## src/rtl/data_ram_arbiter.sv

```systemverilog
// -----------------------------------------------------------------------------
// data_ram_arbiter
//   Shares one single-port synchronous data RAM between the core write-back
//   stage and an external host/DMA port. The core has priority. A starvation
//   counter forces a host access after max_core_run consecutive contended
//   core grants. Read data returns one cycle after the read is granted, and
//   the matching rvalid flags which requester owned that read.
//
// Ports
//   clk, rst                       clock (posedge), synchronous active-high reset
//   core_rd/core_wr/core_addr/     core request from EX/WB register
//   core_wdata
//   core_stall                     core request not serviced this cycle
//   core_rvalid/core_rdata         core read return (1-cycle latency)
//   host_req/host_we/host_addr/    host request, held stable until host_gnt
//   host_wdata
//   host_gnt                       host access performed this cycle
//   host_rvalid/host_rdata         host read return (1-cycle latency)
//   ram_en/ram_we/ram_addr/        RAM command port
//   ram_wdata
//   ram_rdata                      RAM read data, one cycle after a read
//   err_rdwr                       sticky: core_rd and core_wr seen together
// -----------------------------------------------------------------------------
module data_ram_arbiter #(
    parameter int addr_width   = 10,
    parameter int data_width   = 32,
    parameter int max_core_run = 4,
    parameter int cnt_width    = 3
) (
    input  logic                  clk,
    input  logic                  rst,

    input  logic                  core_rd,
    input  logic                  core_wr,
    input  logic [addr_width-1:0] core_addr,
    input  logic [data_width-1:0] core_wdata,
    output logic                  core_stall,
    output logic                  core_rvalid,
    output logic [data_width-1:0] core_rdata,

    input  logic                  host_req,
    input  logic                  host_we,
    input  logic [addr_width-1:0] host_addr,
    input  logic [data_width-1:0] host_wdata,
    output logic                  host_gnt,
    output logic                  host_rvalid,
    output logic [data_width-1:0] host_rdata,

    output logic                  ram_en,
    output logic                  ram_we,
    output logic [addr_width-1:0] ram_addr,
    output logic [data_width-1:0] ram_wdata,
    input  logic [data_width-1:0] ram_rdata,

    output logic                  err_rdwr
);

    localparam logic [cnt_width-1:0] MAX_RUN = cnt_width'(max_core_run);

    logic                 w_core_req;
    logic                 w_host_win;
    logic                 w_core_win;

    logic [cnt_width-1:0] r_starve_cnt;
    logic                 r_core_rvalid;
    logic                 r_host_rvalid;
    logic                 r_err_rdwr;

    // Grant: host only wins an idle cycle or once the core has had its run.
    assign w_core_req = core_rd | core_wr;
    assign w_host_win = host_req & (~w_core_req | (r_starve_cnt == MAX_RUN));
    assign w_core_win = w_core_req & ~w_host_win;

    assign core_stall = w_core_req & w_host_win;
    assign host_gnt   = w_host_win;

    // RAM command mux. With no winner the address/data simply follow the
    // core fields; they are ignored because ram_en is low.
    always_comb begin
        ram_en    = w_core_win | w_host_win;
        ram_we    = 1'b0;
        ram_addr  = core_addr;
        ram_wdata = core_wdata;
        if (w_host_win) begin
            ram_we    = host_we;
            ram_addr  = host_addr;
            ram_wdata = host_wdata;
        end else if (w_core_win) begin
            // rd+wr together is serviced as a write
            ram_we    = core_wr;
        end
    end

    always_ff @(posedge clk) begin
        if (rst) begin
            r_starve_cnt  <= '0;
            r_core_rvalid <= 1'b0;
            r_host_rvalid <= 1'b0;
            r_err_rdwr    <= 1'b0;
        end else begin
            r_core_rvalid <= w_core_win & ~core_wr;
            r_host_rvalid <= w_host_win & ~host_we;
            if (core_rd & core_wr) begin
                r_err_rdwr <= 1'b1;
            end
            // Count only contended core wins; any host grant or idle host
            // restarts the run.
            if (w_host_win | ~host_req) begin
                r_starve_cnt <= '0;
            end else if (w_core_win && (r_starve_cnt != MAX_RUN)) begin
                r_starve_cnt <= r_starve_cnt + 1'b1;
            end
        end
    end

    assign core_rvalid = r_core_rvalid;
    assign host_rvalid = r_host_rvalid;
    assign core_rdata  = ram_rdata;
    assign host_rdata  = ram_rdata;
    assign err_rdwr    = r_err_rdwr;

endmodule

```

## config.mk

```make
export PLATFORM = asap7
export DESIGN_NAME = data_ram_arbiter
export DESIGN_NICKNAME = d
export VERILOG_FILES = /design/src/rtl/data_ram_arbiter.sv
export SDC_FILE = /design/constraint.sdc
export NUM_CORES = 1
export LEC_CHECK = 0
export BUFFER_PORTS_ARGS = -buffer_cell BUFx2_ASAP7_75t_R
export CAP_MARGIN = 20
export CORE_MARGIN = 1
export CORE_UTILIZATION = 32
export CORNER = BC
export CTS_BUF_LIST = BUFx16f_ASAP7_75t_R
export CTS_CLUSTER_DIAMETER = 50
export DETAILED_ROUTE_END_ITERATION = 8
export MAX_ROUTING_LAYER = M5
export PLACE_DENSITY_LB_ADDON = 0.12
export SYNTH_ARGS = -nofsm -noshare
export SYNTH_HDL_FRONTEND = slang
export SYNTH_SLANG_ARGS = --single-unit
```

## constraint.sdc

```tcl
# times in ps, capacitances in fF
create_clock -name clk -period 310 [get_ports clk]
set_clock_uncertainty 20 [all_clocks]
set_input_delay 62 -clock clk [delete_from_list [all_inputs] [get_ports clk]]
set_output_delay 62 -clock clk [all_outputs]
set_load 10 [all_outputs]
```

# Word-level counts from Yosys, hierarchy flattened
# Cells that the tools add are included.
# W data, S select, Z words.
# totals
regBits,6
latch_bits,0
ramBits,0
rom_bits,0
inputBits,122
output_inout_bits,113
elab_cells,28
memories,0
# op_classes
n_addsub,1
n_mul,0
div_mod_pow,0
magnitude_cmp,0
eq_ne,2
shifts,0
mux,4
bitwise,15
n_reduce_logical,2
# ops
op,count
$mux W32,1
$mux W10,1
$and A1 B1 Y1,6
$not A1 Y1,5
$or A1 B1 Y1,4
$add A3 B1 Y3 const B,1
$eq A3 B3 Y1 const B,1
$ne A3 B3 Y1 const B,1
$mux W1,2
$reduce_or A2 Y1,1
$logic_and A1 B1 Y1,1

# Longest topological paths before layout
# Gate-level depths: netlist (run 1).
# logic_depth
word_depth,8
depth_mapped,7
depth_no_buf,6

# Least setup slack after synthesis (run 1)
# No wires, ideal clock.
# synth_timing
path_kind,input to output
from,in core_wr
to,out ram_wdata[22]
arrival_time_ps,193.2
required_time_ps,228.0
slack_ps,34.8
cell_stages,6
path_buffers,1
cell_sequence,NOR2x1 OAI21x1 INVx4 BUFx6f AND2x2 AO21x1
# synth_between
elab_chain_cells,5
# synth_lines
item,line,text
start: declaration,34,"input logic core_wr,"
$or A1 B1 Y1,70,assign w_core_req = core_rd | core_wr;
$not A1 Y1,71,assign w_host_win = host_req & (~w_core_req | (r_starve_cnt == MAX_RUN));
$or A1 B1 Y1,71,
$and A1 B1 Y1,71,
via host_gnt,45,"output logic host_gnt,"
$mux W32,84,if (w_host_win) begin
end: declaration,52,"output logic [data_width-1:0] ram_wdata,"
# The timed path passes the listed nets, and every way through them passes these cells.

# Worst setup path in the final report (run 1)
# layout_timing
from,in core_wr
to,out ram_wdata[30]
# layout_between
elab_chain_cells,5
# layout_lines
item,line
$or A1 B1 Y1,70
$not A1 Y1,71
$or A1 B1 Y1,71
$and A1 B1 Y1,71
$mux W32,84
# Every way passes these cells.

==> flow_results.org, run 1 <==
** Die
- Area of the core :: 50.4 um2
- 235 I/O pins were placed.
- Die width :: 9.23 um
- Area of the die :: 85.1 um2
- Placement Rows :: 26
- Die height :: 9.23 um
- The initial utilization of the core area, before any placement, comes to 0.331.

** Detailed routing
- The routed design uses 155 um of M3 wire.
- For this block, the routed nets add up to 510 um of wire.
- After detailed routing, the number of vias per cell comes to 5.65.
- Number of iterations in the first detailed-routing pass :: 2
- Number of nets with antenna violations after detailed routing :: 0
- Initial detailed-routing violation count :: 20
- Final routed DRC violation total :: 0
- M2 routed wirelength after detailed routing :: 186 um
- Vias after detailed routing :: 1750
- Wire length per cell :: 1.65 um
- After detailed routing, the M4 layer carries 73 um of wire.

** Placed design
- Input and output buffers added on the ports amount to 138.
- Once placement completed, the tool counted placed cells totaling 307.
- In this run the cell area measured after placement is 22.9 um2.
- The congestion estimate from routability-driven global placement came to 0.569.
- Once detailed placement completed, the half-perimeter wirelength came to 434 um.

** Min path
- Hold_sp :: host_we
- End point of the most critical hold path :: host_rvalid
- Along the worst hold path, the cell count comes to 3.
- Worst min-delay path category :: input port to register

** Power and ir drop
- VDD sags by at most 2.77 mV.
- Leakage Power :: 15.1 nW
- In this run the power density over the cells is 11500 nW/um2.
- The completed layout was analyzed and its total power is 0.274 mW.

** CTS
- In this run, CTS created clock tree buffers numbering 3.
- PostCTS Resize Cnt :: 0
- In this run the clock root is driven by a BUFx16f_ASAP7_75t_R.
- Clock latency on the worst-skew pair, taken at its later pin, is 26 ps.
- The number of hold buffers added after CTS was 0.
- TritonCTS clock tree :: done
- Once the clock tree was built, the setup fixing pass inserted 0 buffers.
- CTS saw 6 sinks.
- After clock tree synthesis, the clock-pin slew on the worst setup and hold paths is 5 ps.
- Maximum root-to-sink buffer count :: 2
- In this run the number of H-tree levels came out at 1.

** Global route
- Wire length of the first global-routing pass :: 784 um
- Via count of the first global-routing pass :: 1647
- Total Routing Usage GR :: 0.0917
- The total overflow left after global routing is 0.
- Entering global routing, the biggest net connects 46 pins.

** Setup path
- Data on the critical path is required at its endpoint by 228 ps.
- Register-to-register setup slack :: 124 ps
- STA classifies the critical path startpoint as an input port.
- Data on the critical path arrives at its endpoint at 214 ps.
- By startpoint and endpoint, the worst setup path is classified as input port to primary output.
- The startpoint identified for the worst register-to-register timing path is r_starve_cnt[2].
- Capturing element type of the critical path :: primary output
- The worst register-to-register path ends at core_rvalid.
- Count of cells along the worst register-to-register path :: 5
- Along the worst path, the maximum fanout reaches 45.

** Timing
- Final hold slack :: 31.4 ps
- The number of hold violations in the final report is 0.
- Setup violations remaining at the end of the flow were counted as 0.
- Final clock period utilization by the worst path :: 0.954
- Headroom to the max-slew limit :: 0.743
- Final-layout setup total negative slack :: 0 ps
- Slew Limit Fails :: 0
- Static timing analysis puts the maximum clock frequency at 3380 MHz.
- Time the worst path needs with I/O delays and setup :: 296 ps
- Worst Max-Slew Pin Slew :: 82.2 ps
- Setup repair after global routing left no endpoint under its margin.

** Final layout
- After routing the design area is 23.9 um2.
- Fraction of final layout cells sized beyond drive strength 1 :: 0.744
- The sequential cells in the finished layout cover a total of 1.75 um2.
- From synthesis to final layout, the design area changed by 42.9%.
- Cell Count, Final, Fillers Out :: 310
- Antenna diode count :: 0
- Summing all multi-input logic gate instances after layout gives 9.07 um2.
- FILL cells :: 316
- Net count, final :: 382

** Synth
- Distinct cell type count of the synthesized netlist :: 15
- Counting every net in the synthesized netlist gives 310.
- Gate count of the mapped netlist :: 188
- Among all cell types in the netlist, the one instantiated most often is BUFx2_ASAP7_75t_R.
- Yosys warning total :: 1
- Yosys attributes the largest share of cell area to BUFx2_ASAP7_75t_R 30%, AND2x2_ASAP7_75t_R 24%, AO21x1_ASAP7_75t_R 23%, DFFHQNx1_ASAP7_75t_R 10%, BUFx4f_ASAP7_75t_R 2.1%.
- The largest total area in the synthesized netlist belongs to BUFx2_ASAP7_75t_R.
- The synthesized design contains 6 register bits.
- Area share of the largest cell type after synthesis :: 0.297
- Dividing the synthesized area by the synthesized cell count gives 0.0889 um2.
- Cell area after synthesis :: 16.7 um2
- Sorting the synthesized cells by how often they occur yields 68 x BUFx2_ASAP7_75t_R, 45 x AND2x2_ASAP7_75t_R, 44 x AO21x1_ASAP7_75t_R.
- The share of the Yosys chip area taken by registers is 0.105.
- Most used DFF post-synth :: DFFHQNx1_ASAP7_75t_R
- Counting flops with an async set or reset pin after synthesis yields a share of 0.

** Run status
- The run finished with clean final reports.

** Flow run
- Number of max-cap violations :: 0
## layout make-up
type,count,share of cell area
Sequential cell,6,0.0733
Timing Repair Buffer,139,0.425
Inverter,9,0.0183
Multi-Input combinational cell,101,0.380
Clock buffer,3,0.0403
Tap cell,52,0.0635
## flip-flops by register name, indices dropped and copies added (netlist names)
| name | cells |
|---|---|
| r_starve_cnt | 3 |
| core_rvalid | 1 |
| err_rdwr | 1 |
| host_rvalid | 1 |
## stage by stage
stage / worst slack, ps / util
floorplan: 34.8 / -
global placement: 17.1 / 0.455
detailed placement: 16.5 / 0.455
CTS: 16.4 / 0.474
global route: 6.21 / 0.474
finish: 14.3 / 0.474
## routing by layer
metal | track usage | share of wire | up-vias
M6 | - | 0 | 0
M7 | - | 0 | -
M4 | 0.0461 | 0.14 | 185
M2 | 0.145 | 0.36 | 733
M3 | 0.0955 | 0.30 | 152
M1 | - | - | 680
M5 | 0.0720 | 0.18 | 0
## kinds of logic after synthesis
kind of cell / after synthesis / synth area share
compound gates: 49 / 0.265
xor+xnor: 1 / 0.00960
simple gates: 51 / 0.268
flops: 6 / 0.105
buf+inv: 81 / 0.353
## layout by cell type (no fill, tap or decap), drive strengths merged
cell type	instances
BUF	142
AND2	45
AO21	44
INV	9
DFFHQN	6
OA211	3
NOR2	2
AND3	2
OAI21	2
OR3	1
XOR2	1
AND4	1
## worst max path at each step
stage	startpoint	to	slack (ps)	cells past startpoint
2_1_floorplan	core_wr	ram_wdata[22]	35	6
3_3_place_gp	core_wr	ram_wdata[16]	17	6
3_5_place_dp	core_wr	ram_addr[3]	17	6
4_1_cts	core_wr	ram_addr[3]	16	6
5_1_grt	core_wr	ram_wdata[3]	6	7
6_report	core_wr	ram_wdata[30]	14	6
## power by group
group | switching [mW] | internal [mW] | leakage (nW) | total (mW)
Sequential | 0.000703 | 0.0308 | 0.980 | 0.0315
Clock | 0.0178 | 0.0877 | 0.978 | 0.106
Combinational | 0.0845 | 0.0521 | 13.1 | 0.137
## critical path, cell delays in order
cell and delay [ps]:
BUFx2_ASAP7_75t_R 16, NOR2x1_ASAP7_75t_R 15, OAI21x1_ASAP7_75t_R 19, BUFx3_ASAP7_75t_R 44, AO21x1_ASAP7_75t_R 22, BUFx2_ASAP7_75t_R 25
No activity file was read; power rests on OpenSTA's default activity.
==> run 2, diff against run 1 <==
--- a/config.mk
+++ b/config.mk
@@ -5,10 +5,11 @@
 export SDC_FILE = /design/constraint.sdc
 export NUM_CORES = 1
 export LEC_CHECK = 0
+export ABC_AREA = 1
 export BUFFER_PORTS_ARGS = -buffer_cell BUFx2_ASAP7_75t_R
 export CAP_MARGIN = 20
 export CORE_MARGIN = 1
-export CORE_UTILIZATION = 32
+export CORE_UTILIZATION = 42
 export CORNER = BC
 export CTS_BUF_LIST = BUFx16f_ASAP7_75t_R
 export CTS_CLUSTER_DIAMETER = 50
==> run 2 against run 1 <==
Compared with the run above:
- global-route usage increased by 0.27 points
- synthesized area up 83%
- flip-flop and latch count stayed put
- clock power is essentially flat
- total power increased by 19%
- sequential share of layout area shrank 2.5 points
- die area increased by 30%
- combinational power up 37%
- utilization is 4.1 points higher
- cell area up 53%
- critical endpoint is now ram_addr[8]
- highest routed layer unchanged
==> flow_results.org, run 2 <==
** Detailed routing
- After detailed routing, the average wire length per cell comes to 1.77 um.
- For this block, the routed nets add up to 670 um of wire.
- In this run the remaining antenna-violating nets after routing total 0.
- Initial detailed-routing violation count :: 73
- Via density per instance :: 6.09
- For this run, design rule violations remaining after detail routing come to 0.
- The first detailed-routing pass took 2 iterations.
- The detailed router placed 2302 vias in this run.

** Die
- Area of the core :: 71.0 um2
- Pin placement for this block handled 235 I/O pins.
- The die is 10.5 um wide.
- The initial utilization of the core area, before any placement, comes to 0.430.
- Area of the die :: 111 um2
- Die height :: 10.5 um
- Placement Rows :: 31

** Synth
- Gate count of the mapped netlist :: 249
- BUFx2_ASAP7_75t_R is the most common cell in the netlist.
- Top cells by area, synth :: NAND3x1_ASAP7_75t_R 23%, NAND2x2_ASAP7_75t_R 19%, OAI21x1_ASAP7_75t_R 17%, BUFx2_ASAP7_75t_R 16%, BUFx12f_ASAP7_75t_R 7.7%
- For this run, the register share of the synthesized area comes to 0.0573.
- NAND3x1_ASAP7_75t_R takes more of the synthesized area than any other cell.
- Yosys warning total :: 1
- Distinct cell type count of the synthesized netlist :: 22
- Counting every net in the synthesized netlist gives 371.
- Among all flip-flop cells after synthesis, the most frequent one is DFFHQNx1_ASAP7_75t_R.
- Synthesized area per cell :: 0.123 um2
- Synth top cells by count :: 68 x BUFx2_ASAP7_75t_R, 45 x OAI21x1_ASAP7_75t_R, 43 x NAND3x1_ASAP7_75t_R
- Number of flip-flops and latches in the synthesized netlist :: 6
- Area share of the largest cell type after synthesis :: 0.226
- After synthesis the cells add up to 30.5 um2.
- Fraction of synthesis flops using an asynchronous set or reset pin :: 0

** Global route
- In the global route stage, M3 resource usage came out at 0.115.
- Most Used Layer, Global Route :: M2
- In the global route stage, M2 resource usage came out at 0.158.
- Pin count of the biggest net entering global routing :: 31
- Via count of the first global-routing pass :: 2288
- Wire length of the first global-routing pass :: 1.06 mm
- For this run, global-route usage on M4 was measured as 0.0404.
- The total overflow left after global routing is 0.
- Total Routing Usage GR :: 0.0945

** Setup path
- Startpoint of the worst-slack reg-to-reg timing path :: r_starve_cnt[0]
- Maximum fanout along the worst path :: 21
- Critical path class :: register to primary output
- Startpoint type of the worst setup path :: register
- Data on the critical path arrives at its endpoint at 211 ps.
- Tracing the worst setup path back leads to its startpoint at r_starve_cnt[0].
- Critical path data required time :: 228 ps
- STA classifies the critical path endpoint as a primary output.
- Register-to-register setup slack :: 122 ps

** Power and ir drop
- Total power for the finished layout comes to 0.326 mW.
- Leakage Power :: 22.7 nW
- P per Cell Area :: 8930 nW/um2
- Worst ir drop on vdd :: 4.24 mV

** CTS
- After clock tree synthesis, the repair step resized 0 gates.
- Maximum root-to-sink buffer count :: 2
- Clock tree synthesis selected as its root buffer the cell BUFx16f_ASAP7_75t_R.
- Number of buffers inserted during clock tree synthesis :: 3
- Buffers inserted to repair hold after CTS numbered 0.
- TritonCTS built the clock tree.
- At the later pin of the worst-skew pair, clock insertion delay measures 26 ps.
- For this design, the sink count on the clock tree is 6.
- Clock-pin slew was measured on the worst setup and hold paths at 5 ps.
- In this run the number of H-tree levels came out at 1.
- After clock tree synthesis, the setup repair step added 0 buffers.

** Timing
- The number of hold violations in the final report was 0.
- Setup slack after layout :: 16.9 ps
- Setup violations remaining at the end of the flow were counted as 0.
- Fmax :: 3410 MHz
- Setup total negative slack on the finished layout was measured at 0 ps.
- Final hold slack :: 16.4 ps
- Unrepaired setup endpoints after global routing :: no
- Slew Limit Fails :: 0
- Subtracting the final worst setup slack from the clock period gives 293 ps.
- Final clock period utilization by the worst path :: 0.946
- Headroom to the max-slew limit :: 0.805
- For the pin with the worst max-slew slack, the measured transition is 62.5 ps.

** Placed design
- IO Port Bufs :: 138
- Detailed Place HPWL :: 562 um
- Once placement finished, the instance area stood at 35.5 um2.
- Worst slack at placement :: 21.4 ps
- Gpl congestion :: 0.572
- Post-Place Cells :: 375

** Final layout
- FILL cells :: 422
- Reg with most FFs :: r_starve_cnt
- After the last flow step, the layout net total stands at 440.
- The library cell used most frequently in the layout, excluding fill and tap cells, is BUFx2_ASAP7_75t_R.
- The finished cells cover 36.5 um2.
- Of the cells placed in the final design, the portion with a size suffix greater than 1 is 0.623.
- Layout overhead on the synthesized area :: 19.6%
- Post-layout util :: 0.514
- Cell Count, Final, Fillers Out :: 378
- Most frequent cells in the layout :: 138 x BUFx2_ASAP7_75t_R, 45 x OAI21x1_ASAP7_75t_R, 43 x NAND3x1_ASAP7_75t_R, 39 x NAND2x2_ASAP7_75t_R, 9 x NAND2x1_ASAP7_75t_R
- Antenna diode count :: 0
- The register with the most flip-flops in the layout has 3 of them.

** Flow run
- Max-cap violations in this run came to 0.

** Min path
- Hold_sp :: err_rdwr
- Worst min-delay path category :: register to register

** Run status
- Result of the run :: finished, final reports clean
[run 2: cell types whose count changed in the layout (fill, tap and decap cells not counted), moves of 5 or more]
cell,previous run,this run
AND2x2_ASAP7_75t_R,45,0
AO21x1_ASAP7_75t_R,44,0
NAND2x1_ASAP7_75t_R,0,9
OAI21x1_ASAP7_75t_R,2,45
NAND3x1_ASAP7_75t_R,0,43
BUFx6f_ASAP7_75t_R,0,5
NAND2x2_ASAP7_75t_R,0,39
[run 2: cell families (layout without fill, tap and decap cells)]
kind of cell,after synthesis,in the layout,share of synthesized area
xor gates and xnor gates,2,2,0.0105
AOI/OAI and AO/OA,48,48,0.186
and+or+nand+nor,101,101,0.472
buffers and inverters,92,159,0.274
DFF,6,6,0.0573
[run 2: area by class of cell]
| class | instances | area (um2) | share of cell area |
|---|---|---|---|
| inverter | 9 | 0.437 | 0.0120 |
| tap | 62 | 1.81 | 0.0495 |
| sequential | 6 | 1.75 | 0.0479 |
| clock buffer | 3 | 0.962 | 0.0264 |
| multi-input combinational | 151 | 20.4 | 0.559 |
| timing repair buffer | 147 | 11.1 | 0.305 |
[run 2: worst max-delay path, cell delays in order (launching register included)]
cell and delay (ps):
DFFHQNx1_ASAP7_75t_R 46, NAND2x1_ASAP7_75t_R 22, INVx1_ASAP7_75t_R 10, AOI21x1_ASAP7_75t_R 13, BUFx3_ASAP7_75t_R 36, OAI21x1_ASAP7_75t_R 15, NAND2x2_ASAP7_75t_R 11, BUFx2_ASAP7_75t_R 26
[run 2: final timing paths]
path | endpoint | depth (start not counted)
max | ram_addr[8] | 7
min | err_rdwr | 1
max reg2reg | r_starve_cnt[1] | 5
min reg2reg | err_rdwr | 1
[run 2: routing by layer]
| layer | up-vias | wire length, um |
|---|---|---|
| M7 | - | 0 |
| M6 | 0 | 0 |
| M5 | 0 | 89 |
| M4 | 177 | 87 |
| M3 | 157 | 254 |
| M2 | 1082 | 238 |
| M1 | 886 | - |
[run 2: where the power goes]
part	internal, mW	switching, mW
sequential	0.0309	0.000957
clock	0.0878	0.0183
combinational	0.0613	0.127
total	0.180	0.146
==> run 3, diff against run 2 <==
--- a/config.mk
+++ b/config.mk
@@ -8,8 +8,10 @@
 export ABC_AREA = 1
 export BUFFER_PORTS_ARGS = -buffer_cell BUFx2_ASAP7_75t_R
 export CAP_MARGIN = 20
+export CELL_PAD_IN_SITES_DETAIL_PLACEMENT = 2
+export CELL_PAD_IN_SITES_GLOBAL_PLACEMENT = 2
 export CORE_MARGIN = 1
-export CORE_UTILIZATION = 42
+export CORE_UTILIZATION = 21
 export CORNER = BC
 export CTS_BUF_LIST = BUFx16f_ASAP7_75t_R
 export CTS_CLUSTER_DIAMETER = 50
==> run 3 against run 2 <==
Compared with the run above:
- worst hold slack better by 0.36 ps
- total power is 1.8% higher
- cell area is 4.2% higher
- sequential share of layout area is 0.19 points lower
- routed wire length is 28% higher
- final cell count is 8.2% higher
- utilization is 25 points lower
- flip-flop and latch count stayed put
- clock power hardly changed
- via count is 0.30% higher
- critical path type is now input port to primary output
- critical endpoint is now ram_wdata[25]
==> flow_results.org, run 3 (same netlist as run 2, synthesis figures left out) <==
** Run status
- The flow ran to the end, and the final reports show no timing, DRC or antenna violations.

** CTS
- TritonCTS clock tree :: done
- Post-CTS setup-driven buffer insertion count :: 0
- The tree is rooted in a BUFx16f_ASAP7_75t_R.
- Clk sink count :: 6
- Counting along the longest clock path gives a buffer depth of 2.
- PostCTS Resize Cnt :: 0
- Buffers inserted to repair hold after CTS numbered 0.
- CTS built an H-tree with a depth of 1.
- Clock transition at the registers of the reported paths :: 5 ps
- For the worst-skew pair, the clock arrives at the later sink with an insertion delay of 26 ps.
- Number of buffers inserted during clock tree synthesis :: 3

** Final layout
- The net count of the finished layout is 445.
- Antenna diode count :: 0
- Summing all non-filler instances in the final layout gives an area of 38.1 um2.
- In the final layout, the share of cells above drive strength 1 is 0.629.
- The library cell used most frequently in the layout, excluding fill and tap cells, is BUFx2_ASAP7_75t_R.
- Number of flip-flops in the largest register :: 3
- In the layout the commonest cells are 138 x BUFx2_ASAP7_75t_R, 45 x OAI21x1_ASAP7_75t_R, 43 x NAND3x1_ASAP7_75t_R, 39 x NAND2x2_ASAP7_75t_R, 9 x NAND2x1_ASAP7_75t_R.
- Reg with most FFs :: r_starve_cnt
- Cell Count, Final, Fillers Out :: 409
- The area growth from synthesis to layout is 24.6%.

** Setup path
- Maximum fanout along the worst path :: 46
- STA classifies the critical path endpoint as a primary output.
- For this design, the slowest cell found on the critical path is NAND3x1_ASAP7_75t_R.
- Startpoint type of the worst setup path :: input port
- Critical path class :: input port to primary output
- Critical path data required time :: 228 ps
- Critical path cell sequence :: BUFx2 > BUFx24 > NAND3x1 > NAND2x2 > BUFx2
- The largest single stage delay on the critical path is 41 ps.
- CP most frequent cell :: BUFx2_ASAP7_75t_R
- Data on the critical path arrives at its endpoint at 218 ps.

** Timing
- At the pin with the least slew margin, the transition time is 136 ps.
- Setup repair after global routing left no endpoint under its margin.
- The number of hold violations in the final report came to 0.
- Time the worst path needs with I/O delays and setup :: 300 ps
- Based on the critical path, the design can be clocked at up to 3330 MHz.
- Final clock period utilization by the worst path :: 0.969
- Headroom to the max-slew limit :: 0.575
- Final-layout setup total negative slack :: 0 ps
- Setup violations remaining at the end of the flow were counted as 0.
- The number of slew-limit violations in the final report is 0.

** Die
- For this design the top-level I/O count stands at 235.
- Die height :: 14.1 um
- The region available for standard cell placement spans 142 um2.
- Area of the die :: 198 um2
- Starting utilization of the core area :: 0.214
- The die is 14.1 um wide.
- Placement Rows :: 44

** Detailed routing
- Wire length per cell :: 2.09 um
- The count of nets left with antenna violations once routing finished came out at 0.
- The routed layout has 2309 vias.
- Initial detailed-routing violation count :: 9
- Via density per instance :: 5.65
- Number of iterations in the first detailed-routing pass :: 2
- In the routed design, unresolved DRC markers number 0.
- Summed over all layers, the routed wires come to 856 um.

** Placed design
- Summed over all nets, the half-perimeter wirelength after detailed placement is 706 um.
- Gpl congestion :: 0.596
- IO Port Bufs :: 138
- Post-Place Cells :: 406
- Area after DPL :: 37.1 um2

** Global route
- Total Routing Usage GR :: 0.0675
- The first global-routing pass estimated 1.30 mm of wire.
- Entering global routing, the biggest net connects 47 pins.
- The via count of the first global-routing pass is 2429.
- The total overflow left after global routing is 0.

** Flow run
- Across the run, the number of max-cap violations was 0.

** Power and ir drop
- P per Cell Area :: 8720 nW/um2
- Worst ir drop on vdd :: 2.97 mV
- Leakage Power :: 23.5 nW

** Min path
- Worst min-delay path category :: register to register
## run 3: cell count changes in the layout (fill, tap and decap cells not counted), sizes merged
cell | previous run | this run
BUF | 150 | 155
## run 3: per-layer routing
metal  share of wire  track usage  routed length, um
M2              0.43        0.123                365
M3              0.36       0.0815                307
M4              0.13       0.0299                107
M5             0.088       0.0230                 75
M6                 0            -                  0
M7                 0            -                  0
## run 3: per-stage QoR
stage	power (mW)	util	hold WS, ps	worst slack, ps
finish	0.332	0.267	16.7	9.64
global route	0.341	0.267	18.3	1.81
CTS	0.335	0.267	17.1	11.2
detailed placement	0.228	0.260	16.2	11.8
global placement	0.228	0.260	17.8	13.7
floorplan	0.252	-	14.9	59.4
## run 3: final timing paths
| kind | slack, ps | start | end | cells past startpoint |
|---|---|---|---|---|
| max | 10 | host_req | ram_wdata[25] | 5 |
| min | 17 | err_rdwr | err_rdwr | 1 |
| max reg2reg | 122 | r_starve_cnt[0] | r_starve_cnt[0] | 5 |
| min reg2reg | 17 | err_rdwr | err_rdwr | 1 |
## run 3: critical path, delay by kind of cell
kind	cells	cell delay, ps
buffers and inverters	3	64
AND/OR/NAND/NOR	2	49
## run 3: layout make-up
type	instances	area, um2
Clock buffer	3	0.962
Sequential cell	6	1.75
Timing Repair Buffer	152	11.9
Fill cell	780	104
Tap cell	88	2.57
Multi-Input combinational cell	151	20.4
Inverter	9	0.437
## run 3: power by group
part / internal, mW / switching (mW)
Sequential: 0.0309 / 0.000964
Combinational: 0.0648 / 0.129
Clock: 0.0878 / 0.0186
Total: 0.183 / 0.148
